<file path="src/rtl/font_rom_arbiter_pkg.sv">
// Shared constants and state encoding for the two-port font ROM burst arbiter.
package font_rom_arbiter_pkg;

    localparam int unsigned GLYPH_BITS = 3;
    localparam int unsigned ROW_BITS   = 5;
    localparam int unsigned DATA_W     = 32;
    localparam int unsigned NUM_GLYPHS = 1 << GLYPH_BITS;
    localparam int unsigned ROWS_PER_GLYPH = 1 << ROW_BITS;
    localparam int unsigned ADDR_W     = GLYPH_BITS + ROW_BITS;
    localparam int unsigned NUM_REQ    = 2;

    typedef enum logic {
        StIdle  = 1'b0,
        StBurst = 1'b1
    } state_e;

    // Requester slot select for the packed per-requester input buses.
    function automatic int unsigned slot_lsb(input logic id, input int unsigned width);
        return id ? width : 0;
    endfunction

endpackage

</file>
<file path="src/rtl/font_rom_arbiter_rr_arbiter2.sv">
// Two-requester round-robin grant; the last-grant register favours the other side on a tie.
module rr_arbiter2 (
    input  logic       clk,
    input  logic       reset_n,
    input  logic       en,
    input  logic [1:0] req,
    output logic [1:0] gnt,
    output logic       gnt_id
);

    logic last_q, last_d;

    always_comb begin
        gnt    = 2'b00;
        gnt_id = 1'b0;
        last_d = last_q;
        if (req == 2'b11) begin
            gnt_id = ~last_q;
        end else begin
            gnt_id = req[1];
        end
        if (en && (req != 2'b00)) begin
            gnt    = gnt_id ? 2'b10 : 2'b01;
            last_d = gnt_id;
        end
    end

    // Reset to 1 so requester 0 wins the first tie.
    always_ff @(posedge clk or negedge reset_n) begin
        if (!reset_n) begin
            last_q <= 1'b1;
        end else begin
            last_q <= last_d;
        end
    end

endmodule

</file>
<file path="src/rtl/font_rom_arbiter.sv">
// Arbitrates two glyph-row burst requesters onto one font ROM with a registered,
// fixed-latency response path tagged with requester id and last-beat flag.
module font_rom_arbiter #(
    parameter int unsigned GLYPH_BITS = font_rom_arbiter_pkg::GLYPH_BITS,
    parameter int unsigned ROW_BITS   = font_rom_arbiter_pkg::ROW_BITS,
    parameter int unsigned DATA_W     = font_rom_arbiter_pkg::DATA_W
) (
    input  logic                         clk,
    input  logic                         reset_n,
    input  logic [1:0]                   req_valid,
    input  logic [2*GLYPH_BITS-1:0]      req_glyph,
    input  logic [2*ROW_BITS-1:0]        req_row,
    input  logic [2*ROW_BITS-1:0]        req_len,
    output logic [1:0]                   req_ready,
    output logic                         rsp_valid,
    output logic                         rsp_id,
    output logic                         rsp_last,
    output logic [DATA_W-1:0]            rsp_data,
    output logic [GLYPH_BITS+ROW_BITS-1:0] rom_ad,
    output logic                         rom_ce,
    output logic                         rom_oce,
    output logic                         rom_reset,
    input  logic [DATA_W-1:0]            rom_dout
);

    import font_rom_arbiter_pkg::*;

    localparam int unsigned AW = GLYPH_BITS + ROW_BITS;

    state_e                state_q, state_d;
    logic [GLYPH_BITS-1:0] glyph_q, glyph_d;
    logic [ROW_BITS-1:0]   row_q, row_d;
    logic [ROW_BITS-1:0]   cnt_q, cnt_d;
    logic                  id_q, id_d;
    logic [1:0]            ready_q, ready_d;

    // Read-issue stage, aligned with rom_ce/rom_ad.
    logic                  rom_ce_q, rom_ce_d;
    logic [AW-1:0]         rom_ad_q, rom_ad_d;
    logic                  rd_id_q, rd_id_d;
    logic                  rd_last_q, rd_last_d;

    // ROM-output stage, aligned with rom_dout.
    logic                  p1_valid_q, p1_id_q, p1_last_q;

    logic                  rsp_valid_q, rsp_id_q, rsp_last_q;
    logic [DATA_W-1:0]     rsp_data_q;

    logic [1:0]            gnt;
    logic                  gnt_id;
    logic                  arb_en;

    assign arb_en = (state_q == StIdle);

    rr_arbiter2 u_arb (
        .clk     (clk),
        .reset_n (reset_n),
        .en      (arb_en),
        .req     (req_valid),
        .gnt     (gnt),
        .gnt_id  (gnt_id)
    );

    always_comb begin
        state_d   = state_q;
        glyph_d   = glyph_q;
        row_d     = row_q;
        cnt_d     = cnt_q;
        id_d      = id_q;
        ready_d   = 2'b00;
        rom_ce_d  = 1'b0;
        rom_ad_d  = rom_ad_q;
        rd_id_d   = rd_id_q;
        rd_last_d = 1'b0;

        unique case (state_q)
            StIdle: begin
                if (req_valid != 2'b00) begin
                    ready_d = gnt;
                    id_d    = gnt_id;
                    glyph_d = req_glyph[slot_lsb(gnt_id, GLYPH_BITS) +: GLYPH_BITS];
                    row_d   = req_row[slot_lsb(gnt_id, ROW_BITS) +: ROW_BITS];
                    cnt_d   = req_len[slot_lsb(gnt_id, ROW_BITS) +: ROW_BITS];
                    state_d = StBurst;
                end
            end
            StBurst: begin
                rom_ce_d  = 1'b1;
                rom_ad_d  = {glyph_q, row_q};
                rd_id_d   = id_q;
                rd_last_d = (cnt_q == '0);
                // Natural ROW_BITS overflow keeps the burst inside the same glyph.
                row_d     = row_q + ROW_BITS'(1);
                if (cnt_q == '0) begin
                    state_d = StIdle;
                end else begin
                    cnt_d = cnt_q - ROW_BITS'(1);
                end
            end
            default: begin
                state_d = StIdle;
            end
        endcase
    end

    always_ff @(posedge clk or negedge reset_n) begin
        if (!reset_n) begin
            state_q   <= StIdle;
            glyph_q   <= '0;
            row_q     <= '0;
            cnt_q     <= '0;
            id_q      <= 1'b0;
            ready_q   <= 2'b00;
            rom_ce_q  <= 1'b0;
            rom_ad_q  <= '0;
            rd_id_q   <= 1'b0;
            rd_last_q <= 1'b0;
        end else begin
            state_q   <= state_d;
            glyph_q   <= glyph_d;
            row_q     <= row_d;
            cnt_q     <= cnt_d;
            id_q      <= id_d;
            ready_q   <= ready_d;
            rom_ce_q  <= rom_ce_d;
            rom_ad_q  <= rom_ad_d;
            rd_id_q   <= rd_id_d;
            rd_last_q <= rd_last_d;
        end
    end

    // Response pipeline: one stage covers the ROM latency, one registers rom_dout.
    always_ff @(posedge clk or negedge reset_n) begin
        if (!reset_n) begin
            p1_valid_q  <= 1'b0;
            p1_id_q     <= 1'b0;
            p1_last_q   <= 1'b0;
            rsp_valid_q <= 1'b0;
            rsp_id_q    <= 1'b0;
            rsp_last_q  <= 1'b0;
            rsp_data_q  <= '0;
        end else begin
            p1_valid_q  <= rom_ce_q;
            p1_id_q     <= rd_id_q;
            p1_last_q   <= rom_ce_q & rd_last_q;
            rsp_valid_q <= p1_valid_q;
            rsp_last_q  <= p1_valid_q & p1_last_q;
            if (p1_valid_q) begin
                rsp_id_q   <= p1_id_q;
                rsp_data_q <= rom_dout;
            end
        end
    end

    assign req_ready = ready_q;
    assign rsp_valid = rsp_valid_q;
    assign rsp_id    = rsp_id_q;
    assign rsp_last  = rsp_last_q;
    assign rsp_data  = rsp_data_q;
    assign rom_ce    = rom_ce_q;
    assign rom_ad    = rom_ad_q;
    assign rom_oce   = 1'b1;
    assign rom_reset = 1'b0;

endmodule

</file>
<file path="config.mk">
export PLATFORM = ihp-sg13g2
export DESIGN_NAME = font_rom_arbiter
export DESIGN_NICKNAME = d
export VERILOG_FILES = /design/src/rtl/font_rom_arbiter_pkg.sv /design/src/rtl/font_rom_arbiter_rr_arbiter2.sv /design/src/rtl/font_rom_arbiter.sv
export SDC_FILE = /design/constraint.sdc
export NUM_CORES = 1
export LEC_CHECK = 0
export ABC_CLOCK_PERIOD_IN_PS = 1100
export BUFFER_PORTS_ARGS = -buffer_cell sg13g2_buf_4
export CAP_MARGIN = 20
export CORE_ASPECT_RATIO = 1.4
export CORE_MARGIN = 30
export CORE_UTILIZATION = 30
export DETAILED_ROUTE_END_ITERATION = 8
export REMOVE_ABC_BUFFERS = 1
export SYNTH_ARGS = -nofsm -noshare
export SYNTH_HDL_FRONTEND = slang
export SYNTH_SLANG_ARGS = --single-unit
</file>
<file path="constraint.sdc">
create_clock -name clk -period 1.1 [get_ports clk]
set_input_delay 0.11 -clock clk [delete_from_list [all_inputs] [get_ports clk]]
set_output_delay 0.11 -clock clk [all_outputs]
set_load 0.01 [all_outputs]
</file>
After elaboration in Yosys (flattened, before gate mapping)
Index checks and enable logic that the tools add are counted.
{"block": "totals", "reg_bits": 67, "wordCells": 52, "inputBits": 62, "out_inout_bits": 48}
{"block": "op_classes", "reduce_logical": 5, "eq_ne": 3, "n_mux": 17, "shifts": 3, "bitwise_logic": 4, "n_addsub": 2}
{"op": "$shiftx A10 B33 Y5", "n": 1}
{"op": "$pmux W5 S2", "n": 2}
{"op": "$mux W5", "n": 3}
{"op": "$mux W2", "n": 5}
{"op": "$shiftx A10 B4 Y5", "n": 1}
{"op": "$shiftx A6 B3 Y3", "n": 1}
{"op": "$add A5 B1 Y5 const B", "n": 1}
{"op": "$logic_not A5 Y1", "n": 1}
{"op": "$mux W1", "n": 5}
{"op": "$sub A5 B1 Y5 const B", "n": 1}
{"op": "$ne A2 B2 Y1 const B", "n": 2}
{"op": "$reduce_and A2 Y1", "n": 2}
{"op": "$mux W3", "n": 1}
{"op": "$and A1 B1 Y1", "n": 2}
{"op": "$eq A2 B2 Y1 const B", "n": 1}
{"op": "$not A1 Y1", "n": 2}
{"op": "$pmux W1 S2", "n": 1}
{"op": "$reduce_bool A2 Y1", "n": 1}
{"op": "$logic_and A1 B1 Y1", "n": 1}

Longest topological paths before layout
Gate-level depths: netlist of the first run.
{"block": "depth", "depth_word": 6, "ltp_mapped": 6, "mapped_depth_nobuf": 4}

Modules after synthesis
Synthesis of the first run repeated with hierarchy kept, for this count alone.
{"block": "hier_totals", "hier_cells": 221, "hier_area_um2": 5140.2}
{"mod": "font_rom_arbiter", "seq_area_each_um2": 3233.3, "area_per_inst_um2": 5020.4, "cells_each": 212, "n_inst": 1}
{"mod": "rr_arbiter2", "seq_area_each_um2": 49.0, "area_per_inst_um2": 119.7, "cells_each": 9, "n_inst": 1}

Least setup slack after synthesis of the first run
No wires, ideal clock.
{"block": "synth_timing", "path_type": "register to register", "startpoint": "reg u_arb.last_q", "endpoint": "reg cnt_q[4]", "setup_ps": 122, "period_less_slack_ps": 885, "path_stages_with_launch": 6, "required_time_ps": 978, "arrival_time_ps": 763, "slack_ps": 215, "path_buffers": 1, "cell_sequence": "dfrbpq_1 > nand2b_2 > and2_1 > buf_4 > mux2_1 > mux2_1"}
{"block": "synth_between", "elab_chain_cells": 6}
{"item": "start: declaration", "line": "font_rom_arbiter_rr_arbiter2.sv:11", "source": "logic last_q, last_d;"}
{"item": "start signal: assignment", "line": "font_rom_arbiter_rr_arbiter2.sv:33", "source": "last_q <= last_d;"}
{"item": "$not A1 Y1", "line": "font_rom_arbiter_rr_arbiter2.sv:18", "source": "gnt_id = ~last_q;"}
{"item": "$mux W1", "line": "font_rom_arbiter_rr_arbiter2.sv:17", "source": "if (req == 2'b11) begin"}
{"item": "$mux W3", "line": "font_rom_arbiter_pkg.sv:19", "source": "return id ? width : 0;"}
{"item": "$shiftx A10 B4 Y5", "line": "font_rom_arbiter.sv:83", "source": "cnt_d = req_len[slot_lsb(gnt_id, ROW_BITS) +: ROW_BITS];"}
{"item": "$mux W5", "line": "font_rom_arbiter.sv:78", "source": "if (req_valid != 2'b00) begin"}
{"item": "$pmux W5 S2", "line": "font_rom_arbiter.sv:76", "source": "unique case (state_q)"}
{"item": "end signal: assignment", "line": "font_rom_arbiter.sv:122", "source": "cnt_q <= cnt_d;"}
{"item": "end: declaration", "line": "font_rom_arbiter.sv:33", "source": "logic [ROW_BITS-1:0] cnt_q, cnt_d;"}
Every way passes these cells. The select of a mux whose other input is x is not followed.
A chain may end at the register's enable or synchronous reset.

Worst setup path in the final report of the first run
{"block": "layout_timing", "startpoint": "reg u_arb.last_q", "endpoint": "reg row_q[0]"}
{"block": "layout_between", "elab_chain_cells": 6}
{"item": "$not A1 Y1", "line": "font_rom_arbiter_rr_arbiter2.sv:18"}
{"item": "$mux W1", "line": "font_rom_arbiter_rr_arbiter2.sv:17"}
{"item": "$mux W3", "line": "font_rom_arbiter_pkg.sv:19"}
{"item": "$shiftx A10 B33 Y5", "line": "font_rom_arbiter.sv:82", "source": "row_d = req_row[slot_lsb(gnt_id, ROW_BITS) +: ROW_BITS];"}
{"item": "$mux W5", "line": "font_rom_arbiter.sv:78"}
{"item": "$pmux W5 S2", "line": "font_rom_arbiter.sv:76"}
{"item": "end signal: assignment", "line": "font_rom_arbiter.sv:121", "source": "row_q <= row_d;"}
{"item": "end: declaration", "line": "font_rom_arbiter.sv:32", "source": "logic [ROW_BITS-1:0] row_q, row_d;"}
Every way passes these cells. The select of a mux whose other input is x is not followed.

==> run_results.csv, run 1 <==
group,metric,value,unit
run_status,status,"finished, violations left",
run_status,violations,"fanout limit",
routing,post_drt_wl_per_cell,31.3,µm
sta,finalSetupViolations,0,
sta,fmax,976,MHz
global_routing,track_usage,4.72,%
floorplan,ios,110,
critical_path,worstSetupPathType,"flip-flop to flip-flop",
logic_synthesis,ys_ff_latch,67,
critical_path,crit_path_start_kind,"flip-flop",
hold_path,min_path_type,"input pin to flip-flop",
critical_path,cp-end-kind,"flip-flop",
routing,vias_per_cell,5.55,
global_routing,antenna_found_initial,0,
power,p_comb_share,21.7,%
clock_network,cts_tree,"built",
critical_path,path_max_fanout,8,
clock_network,cts.path.max_buffers,2,
finish,multi_input_area,0.00172,mm²
finish,antenna_cells,0,
power,p_sw,2.09,mW
logic_synthesis,synth.yosys.seq_area_share,63.4,%
logic_synthesis,syn_area_per_cell,23.0,µm²
logic_synthesis,syn-cell-area,0.00517,mm²
global_routing,overflow,0,
routing,routed_wl,12500,µm
power,intPower,8.06,mW
clock_network,clkTransAtPathRegs,0.03,ns
floorplan,dieArea,0.0368,mm²
logic_synthesis,yosysUniqueCellTypes,28,
power,power_leakage,647,nW
sta,finClkSkew,0.00641,ns
power,power_density,1260,mW/mm²
power,ir_drop,0.00873,V
routing,antenna_left,0,
global_routing,grt_pass1_wl,18400,µm
critical_path,arrival,1.17,ns
finish,areaGrowthSynthToFinish,55.7,%
finish,nets,451,
floorplan,initial_utilization,30.2,%
sta,finalCriticalPeriod,1.03,ns
clock_network,cts.sinks,67,
finish,final_cell_mix,"108 x buf_4, 67 x dfrbpq_1, 48 x mux2_1, 22 x dlygate4sd3_1",
finish,drive_gt1_share,34.0,%
critical_path,crit_required,1.24,ns
clock_network,cts_buffers,17,
clock_network,cts-resized-gates,0,
sta,setup_tns,0,ns
job,cap_violations,0,
logic_synthesis,synth_warnings,1,
clock_network,clk_latency,0.29,ns
sta,hold_viol_final,0,
critical_path,worstSetupStartpoint,"u_arb.last_q",
finish,final_common_cell,"buf_4",
floorplan,dieHeight,215,µm
hold_path,hp-start,"rom_dout[7]",
floorplan,core,0.0171,mm²
routing,dr.pass1.iters,4,
global_routing,grt_max_degree,17,
finish,nFillCells,953,
critical_path,timing.rr.start,"u_arb.last_q",
clock_network,clk_root_buffer_cell,"buf_8",
floorplan,tap_cells,0,
placement,dp_slack,0.0854,ns
power,p_seq_share,48.0,%
placement,port_buffers,107,
floorplan,placementRows,41,
finish,utilization,47.1,%
sta,finalWorstSetupSlack,0.0749,ns
global_routing,grt_pass1_vias,2475,
placement,gp_congestion,0.554,
logic_synthesis,syn_inst,225,
floorplan,die_w,171,µm
routing,drc,0,
sta,worst_slew_pin_slew,0.228,ns
routing,routed-via-count,2219,
sta,rsz0062_at_grt,"no",
power,p_clk_share,30.2,%
sta,final-max-slew-violation-count,0,
routing,drtIter0Drc,79,
clock_network,htreeDepth,4,
sta,period_share,93.2,%
power,p_sw_share,20.6,%
sta,slew_headroom,90.9,%
sta,drv_fanout,1,
finish,seqCellArea,0.00328,mm²
placement,dpl.hpwl,10200,µm
[sequential cells by signal, summed over array words and instances, names as in the netlist, 2 cells and up]
signal	cells
cnt_q	5
glyph_q	3
req_ready	2
rom_ad	8
row_q	5
rsp_data	32
[cells in the mapped netlist (all sizes together)]
library cell  instances  share of area [%]
dfrbpq               67                 63
mux2                 48                 17
o21ai                16                2.8
buf                  13                2.5
nand2                10                1.4
a22oi                 9                1.9
a21oi                 8                1.4
and2                  8                1.4
nor2                  7                1.1
inv                   6               0.63
nand2b                6                1.2
nor3                  6                1.1
nor2b                 5               0.88
a21o                  3               0.74
xnor2                 3               0.84
a221oi                2               0.56
or2                   2               0.35
nand3                 1               0.18
nand3b                1               0.25
nand4                 1               0.21
nor4                  1               0.21
tiehi                 1               0.14
tielo                 1               0.14
[power groups by stage]
| stage | clock network (mW) | logic (mW) | registers (mW) |
|---|---|---|---|
| after floorplan | 0 | 0.866 | 4.97 |
| after global placement | 0 | 2.18 | 4.89 |
| after detailed placement | 0 | 2.20 | 4.91 |
| after CTS | 3.12 | 2.26 | 4.89 |
| after global routing | 3.22 | 2.41 | 4.96 |
| final | 3.07 | 2.21 | 4.87 |
[critical path: stages, from the launching register on]
cell and delay (ns):
dfrbpq_1 0.22, nand2b_2 0.14, and2_1 0.19, buf_1 0.12, o21ai_1 0.07, a221oi_1 0.14
[final cells by class]
type	count	share of cell area [%]
flip-flops and latches	67	40.7
repair buffers	158	27.2
multi-input cells	137	21.3
clock buffers	17	9.30
clock inverters	13	0.878
inverters	6	0.405
tie cells	2	0.180
[final timing paths]
| path | end | slack [ns] | depth (start not counted) |
|---|---|---|---|
| max | row_q[0] | 0.07 | 5 |
| min | rsp_data[7] | 0.02 | 2 |
| max reg2reg | row_q[0] | 0.07 | 5 |
| min reg2reg | p1_id_q | 0.22 | 0 |
| max in group asynchronous | rsp_data[25] | 0.69 | 3 |
| min in group asynchronous | cnt_q[3] | 0.04 | 1 |
[logic make-up (layout without fill, tap and decap cells)]
family                 after synthesis  count (layout)  share of synthesized area [%]
XOR/XNOR                             3               3                          0.842
other                                2               2                          0.281
AO/OA/AOI/OAI                       38              38                           7.39
multiplexers                        48              48                           16.8
buffers and inverters               19             194                           3.09
AND/OR/NAND/NOR                     48              48                           8.14
flip-flops                          67              67                           63.4
[layer usage]
layer | global-route usage (%) | share of wire (%) | up-vias | wire (µm)
Metal1 | - | - | 1185 | -
Metal2 | 10.6 | 48 | 1013 | 5960
Metal3 | 8.48 | 51 | 21 | 6420
Metal4 | 0 | 1.2 | 0 | 153
Metal5 | 0 | 0 | - | 0
[through the flow]
step / hold slack, ns / instance area (µm²) / instances / power (mW)
floorplan: 0.193 / 5050 / 212 / 5.84
global placement: 0.202 / 6880 / 348 / 7.07
detailed placement: 0.209 / 6880 / 348 / 7.12
CTS: 0.000582 / 8030 / 398 / 10.3
global route: 0.00320 / 8060 / 400 / 10.6
finish: 0.0181 / 8060 / 400 / 10.1
[timing repair]
item                      CTS  global route
hold endpoints to repair   20             2
hold buffers               20             2
setup buffers               0             0
Power figures use the tool's default switching activity.
==> run 2: changes to the inputs <==
--- a/config.mk
+++ b/config.mk
@@ -12,6 +12,7 @@
 export CORE_MARGIN = 30
 export CORE_UTILIZATION = 30
 export DETAILED_ROUTE_END_ITERATION = 8
+export PLACE_DENSITY = 0.55
 export REMOVE_ABC_BUFFERS = 1
 export SYNTH_ARGS = -nofsm -noshare
 export SYNTH_HDL_FRONTEND = slang
==> run 2 against run 1 <==
Global-route usage up 0.084 points. Largest power group unchanged. Highest routed layer unchanged. The run still ends with fanout limit unresolved. Sequential power is essentially flat. Non-clock buffer count grew 10.
==> run_results.csv, run 2 (synthesis gave the netlist of run 1 again) <==
group,metric,value,unit
routing,antenna_left,0,
power,power_leakage,642,nW
finish,final_cell_mix,"107 x buf_4, 67 x dfrbpq_1, 48 x mux2_1, 30 x buf_1, 27 x dlygate4sd3_1",
finish,drive_gt1_share,31.7,%
global_routing,antenna_found_initial,0,
placement,gp_congestion,0.541,
floorplan,tap_cells,0,
sta,setup_tns,0,ns
sta,finalSetupViolations,0,
sta,finalCriticalPeriod,0.959,ns
floorplan,die_w,171,µm
finish,largest_reg_flops,32,
power,intPower,8.03,mW
routing,dr.pass1.iters,4,
routing,drc,0,
run_status,status,"finished, violations left",
placement,dpl.hpwl,10100,µm
power,p_clk_share,30.4,%
power,p_seq_share,48.0,%
finish,nFillCells,961,
critical_path,crit_required,1.27,ns
global_routing,overflow,0,
global_routing,grt_pass1_wl,18600,µm
run_status,violations,"fanout limit",
finish,nets,461,
floorplan,initial_utilization,30.2,%
routing,vias_per_cell,5.42,
power,p_sw,2.09,mW
critical_path,crit_path_start_kind,"flip-flop",
clock_network,cts.path.max_buffers,2,
finish,utilization,47.5,%
sta,fmax,1040,MHz
clock_network,clkTransAtPathRegs,0.03,ns
critical_path,cp-end-kind,"flip-flop",
critical_path,worstSetupPathType,"flip-flop to flip-flop",
routing,routed_wl,12700,µm
routing,routed-via-count,2223,
clock_network,clk_latency,0.29,ns
job,cap_violations,0,
routing,drtIter0Drc,84,
routing,post_drt_wl_per_cell,31.1,µm
critical_path,timing.rr.start,"u_arb.last_q",
power,power_density,1240,mW/mm²
sta,slew_headroom,90.2,%
global_routing,grt_pass1_vias,2475,
critical_path,path_max_fanout,8,
power,ir_drop,0.00897,V
critical_path,arrival,1.13,ns
finish,final_common_cell,"buf_4",
clock_network,clk_root_buffer_cell,"buf_8",
finish,areaGrowthSynthToFinish,57.1,%
sta,rsz0062_at_grt,"no",
floorplan,dieHeight,215,µm
finish,antenna_cells,0,
hold_path,hp-start,"rom_dout[10]",
sta,period_share,87.1,%
sta,finClkSkew,0.00255,ns
power,p_sw_share,20.7,%
critical_path,worstSetupStartpoint,"u_arb.last_q",
clock_network,htreeDepth,4,
clock_network,postCtsSetupRepairBufs,0,
sta,hold_viol_final,0,
floorplan,dieArea,0.0368,mm²
floorplan,core,0.0171,mm²
clock_network,cts.sinks,67,
sta,worst_slew_pin_slew,0.245,ns
global_routing,track_usage,4.81,%
floorplan,placementRows,41,
power,p_comb_share,21.5,%
sta,drv_fanout,1,
clock_network,cts_buffers,17,
floorplan,ios,110,
placement,port_buffers,107,
global_routing,grt_max_degree,17,
clock_network,cts_tree,"built",
sta,final-max-slew-violation-count,0,
hold_path,min_path_type,"input pin to flip-flop",
## run 2: cell type report
cell class / count / area [µm²] / area share, %
inverter: 6 / 32.7 / 0.402
tie: 2 / 14.5 / 0.179
multi-input combinational: 137 / 1720 / 21.1
timing repair buffer: 168 / 2260 / 27.8
clock buffer: 17 / 749 / 9.22
clock inverter: 13 / 70.8 / 0.870
sequential: 67 / 3280 / 40.4
## run 2: worst paths after layout
path	to	slack, ns	depth (start not counted)
worst max-delay path	cnt_q[4]	0.14	4
worst min-delay path	rsp_data[10]	0.02	2
worst max register to register	cnt_q[4]	0.14	4
worst min register to register	p1_id_q	0.21	0
max in group asynchronous	rsp_data[15]	0.69	3
min in group asynchronous	cnt_q[3]	0.04	1
## run 2: metrics by stage
stage               cell area, µm²  instances  power [mW]  setup WS (ns)  hold WS (ns)
global route                  8130        410        10.6         0.0791      0.000543
CTS                           7980        401        10.2          0.153      0.000296
floorplan                     5050        212        5.84         0.0458         0.193
detailed placement            6870        353        7.07          0.153         0.204
global placement              6870        353        7.05          0.196         0.202
finish                        8130        410        10.1          0.141        0.0166
## run 2: power by group through the flow
stage | sequential, mW | combinational (mW) | clock [mW]
3_5_place_dp | 4.91 | 2.16 | 0
5_1_grt | 4.96 | 2.39 | 3.26
6_report | 4.86 | 2.18 | 3.08
4_1_cts | 4.88 | 2.21 | 3.15
2_1_floorplan | 4.97 | 0.866 | 0
3_3_place_gp | 4.89 | 2.16 | 0
## run 2: worst max-delay path, stage by stage (launching register included)
cell      delay [ns]
dfrbpq_1        0.21
nand2b_2        0.11
and2_1          0.21
mux2_1          0.21
mux2_1          0.11
## run 2: repair_timing
action	in CTS	in global routing
gates resized for setup	0	0
hold endpoints to repair	18	9
hold buffers	18	9
## run 2: layer usage
metal   wire [µm]  vias up  global-route usage, %
Metal4        135        0                 0.0860
Metal5          0        -                      0
Metal1          -     1198                      -
Metal3       6190       15                   8.08
Metal2       6410     1010                   11.4
==> run 3: changes to the inputs <==
--- a/config.mk
+++ b/config.mk
@@ -5,6 +5,7 @@
 export SDC_FILE = /design/constraint.sdc
 export NUM_CORES = 1
 export LEC_CHECK = 0
+export ABC_AREA = 1
 export ABC_CLOCK_PERIOD_IN_PS = 1100
 export BUFFER_PORTS_ARGS = -buffer_cell sg13g2_buf_4
 export CAP_MARGIN = 20
@@ -12,7 +13,8 @@
 export CORE_MARGIN = 30
 export CORE_UTILIZATION = 30
 export DETAILED_ROUTE_END_ITERATION = 8
-export PLACE_DENSITY = 0.55
+export PLACE_DENSITY = 0.54
+export RECOVER_POWER = 25
 export REMOVE_ABC_BUFFERS = 1
 export SYNTH_ARGS = -nofsm -noshare
 export SYNTH_HDL_FRONTEND = slang
==> run 3 against run 2 <==
Clock skew increased by 0.0012 ns. Sequential power increased by 1%. Flip-flop and latch count unchanged. Global-route usage decreased by 0.14 points. Fmax decreased by 2.0%. Largest cell class unchanged. Critical endpoint is now row_q[4]. The run still ends with fanout limit unresolved. Clock power about the same. Via count increased by 0.94%.
==> run_results.csv, run 3 <==
group,metric,value,unit
placement,dpl.hpwl,10300,µm
sta,period_share,88.9,%
critical_path,crit_buf_inv,1,
finish,final_cell_mix,"106 x buf_4, 67 x dfrbpq_1, 41 x nand2_1, 39 x inv_1, 38 x mux2_1",
critical_path,worstSetupPathType,"flip-flop to flip-flop",
routing,dr.pass1.iters,4,
floorplan,initial_utilization,30.5,%
logic_synthesis,syn_area_per_cell,20.3,µm²
clock_network,cts_tree,"built",
global_routing,overflow,0,
floorplan,dieArea,0.0373,mm²
finish,largest_reg_flops,32,
critical_path,path_max_fanout,6,
logic_synthesis,synth.yosys.seq_area_share,62.3,%
logic_synthesis,yosysTopAreaCell,"dfrbpq_1",
placement,place_area,0.00688,mm²
logic_synthesis,synth_warnings,1,
run_status,violations,"fanout limit",
sta,hold_viol_final,0,
finish,antenna_cells,0,
finish,drive_gt1_share,32.4,%
clock_network,htreeDepth,4,
sta,fmax,1020,MHz
critical_path,critPathSlowestCell,"dfrbpq_1",
critical_path,arrival,1.14,ns
finish,final_common_cell,"buf_4",
sta,rsz0062_at_grt,"no",
clock_network,cts.path.max_buffers,2,
floorplan,core,0.0173,mm²
critical_path,path_cells,"buf_2 -> nand2_1 -> nand2b_1 -> nand2b_1 -> nand2_1 -> nand2_1 -> nand2_1",
global_routing,antenna_found_initial,0,
routing,wl_metal2,6320,µm
power,p_total,10.6,mW
routing,vias_per_cell,5.19,
finish,nFillCells,987,
routing,drtIter0Drc,74,
power,power_leakage,653,nW
hold_path,min_path_type,"input pin to flip-flop",
floorplan,die_w,172,µm
sta,worst_slew_pin_slew,0.338,ns
critical_path,crit_path_start_kind,"flip-flop",
logic_synthesis,synth.most_common_cell,"dfrbpq_1",
placement,port_buffers,107,
routing,metal4_length,52,µm
global_routing,grt_pass1_vias,2518,
routing,antenna_left,0,
logic_synthesis,yosysTopAreaCellShare,62.3,%
job,cap_violations,0,
routing,routed_wl,12500,µm
logic_synthesis,ys_ff_latch,67,
routing,routed-via-count,2244,
critical_path,cp-end-kind,"flip-flop",
finish,stdcell_area,0.00802,mm²
logic_synthesis,synth_common_cells,"67 x dfrbpq_1, 41 x nand2_1, 38 x mux2_1",
sta,finalCriticalPeriod,0.978,ns
power,power_density,1330,mW/mm²
sta,drv_fanout,1,
global_routing,track_usage,4.67,%
floorplan,tap_cells,0,
routing,metal3WireLength,6090,µm
logic_synthesis,syn-cell-area,0.00527,mm²
sta,setup_tns,0,ns
finish,nets,483,
clock_network,clkTransAtPathRegs,0.03,ns
clock_network,cts.sinks,67,
clock_network,clk_latency,0.29,ns
floorplan,dieHeight,217,µm
sta,finalSetupViolations,0,
global_routing,grt_pass1_wl,18700,µm
finish,areaGrowthSynthToFinish,52.3,%
clock_network,cts_buffers,17,
run_status,status,"finished, violations left",
floorplan,placementRows,41,
critical_path,cp_top_family,"simple AND/OR/NAND/NOR gates",
logic_synthesis,syn_inst,259,
logic_synthesis,synth_area_leaders,"dfrbpq_1 62%, mux2_1 13%, nand2_1 5.6%, nand3_1 2.9%, inv_1 2.7%",
critical_path,crit_path_max_incr_delay,0.27,ns
routing,post_drt_wl_per_cell,28.9,µm
critical_path,crit_top_cell,"nand2_1",
floorplan,ios,110,
sta,final-max-slew-violation-count,0,
global_routing,grt_max_degree,17,
logic_synthesis,synth-main-ff-cell,"dfrbpq_1",
sta,finClkSkew,0.00373,ns
critical_path,crit_required,1.27,ns
clock_network,postCtsSetupRepairBufs,0,
clock_network,clk_root_buffer_cell,"buf_8",
placement,gp_congestion,0.555,
logic_synthesis,yosysUniqueCellTypes,27,
routing,drc,0,
sta,slew_headroom,86.5,%
power,ir_drop,0.0166,V
## run 3: final cells by class
class	instances	area (µm²)	area share [%]
inverters	31	185	2.31
flip-flops and latches	67	3280	40.9
clock inverters	13	70.8	0.882
tie cells	2	14.5	0.181
clock buffers	17	749	9.34
multi-input cells	147	1630	20.3
repair buffers	155	2090	26.1
## run 3: final timing paths
kind                            cells after the start      endpoint  slack [ns]         start
min in group asynchronous                           2   rsp_data[9]        0.22       reset_n
worst max-delay path                                7      row_q[4]        0.12       state_q
worst min-delay path                                3    glyph_q[2]        0.01  req_glyph[2]
worst max register to register                      7      row_q[4]        0.12       state_q
max in group asynchronous                           3  rsp_data[24]        0.51       reset_n
worst min register to register                      0       p1_id_q        0.21       rd_id_q
## run 3: report_power, final
group | switching, mW | internal, mW
sequential | 0.356 | 4.57
clock | 0.878 | 2.21
combinational | 1.14 | 1.48
total | 2.38 | 8.26
## run 3: layer usage
metal | vias to the layer above | GRT usage (%) | part of all wire (%)
Metal2 | 1003 | 10.8 | 51
Metal1 | 1230 | - | -
Metal3 | 11 | 8.09 | 49
Metal4 | 0 | 0 | 0.42
Metal5 | - | 0 | 0
## run 3: metrics by stage
stage               hold slack [ns]  std cells  utilization (%)  setup slack, ns
CTS                       0.0000552        427             46.1           0.0768
finish                       0.0149        432             46.5            0.122
detailed placement            0.203        381             39.9           0.0903
global route               0.000498        432             46.5           0.0164
global placement              0.203        381             39.9           0.0779
floorplan                     0.193        247                -           0.0263
## run 3: kinds of logic (layout without fill, tap and decap cells)
family          count (synthesis)  in the layout  share of synthesized area (%)
xor+xnor                        1              1                          0.276
compound gates                 24             24                           4.48
other cells                     2              2                          0.276
mux                            38             38                           13.1
flops                          67             67                           62.3
simple gates                   84             84                           13.1
buf+inv                        43            216                           6.51
## run 3: repair_timing
| action | 4_1_cts | 5_1_grt |
|---|---|---|
| hold endpoints to repair | 16 | 5 |
| gates resized for setup | 0 | 1 |
| hold buffers | 16 | 5 |
| setup endpoints to repair | 0 | 1 |
## run 3: worst reg2reg max path: stages (launching register included)
cell and delay, ns:
dfrbpq_1 0.27, buf_2 0.15, nand2_1 0.08, nand2b_1 0.12
nand2b_1 0.11, nand2_1 0.05, nand2_1 0.05, nand2_1 0.03
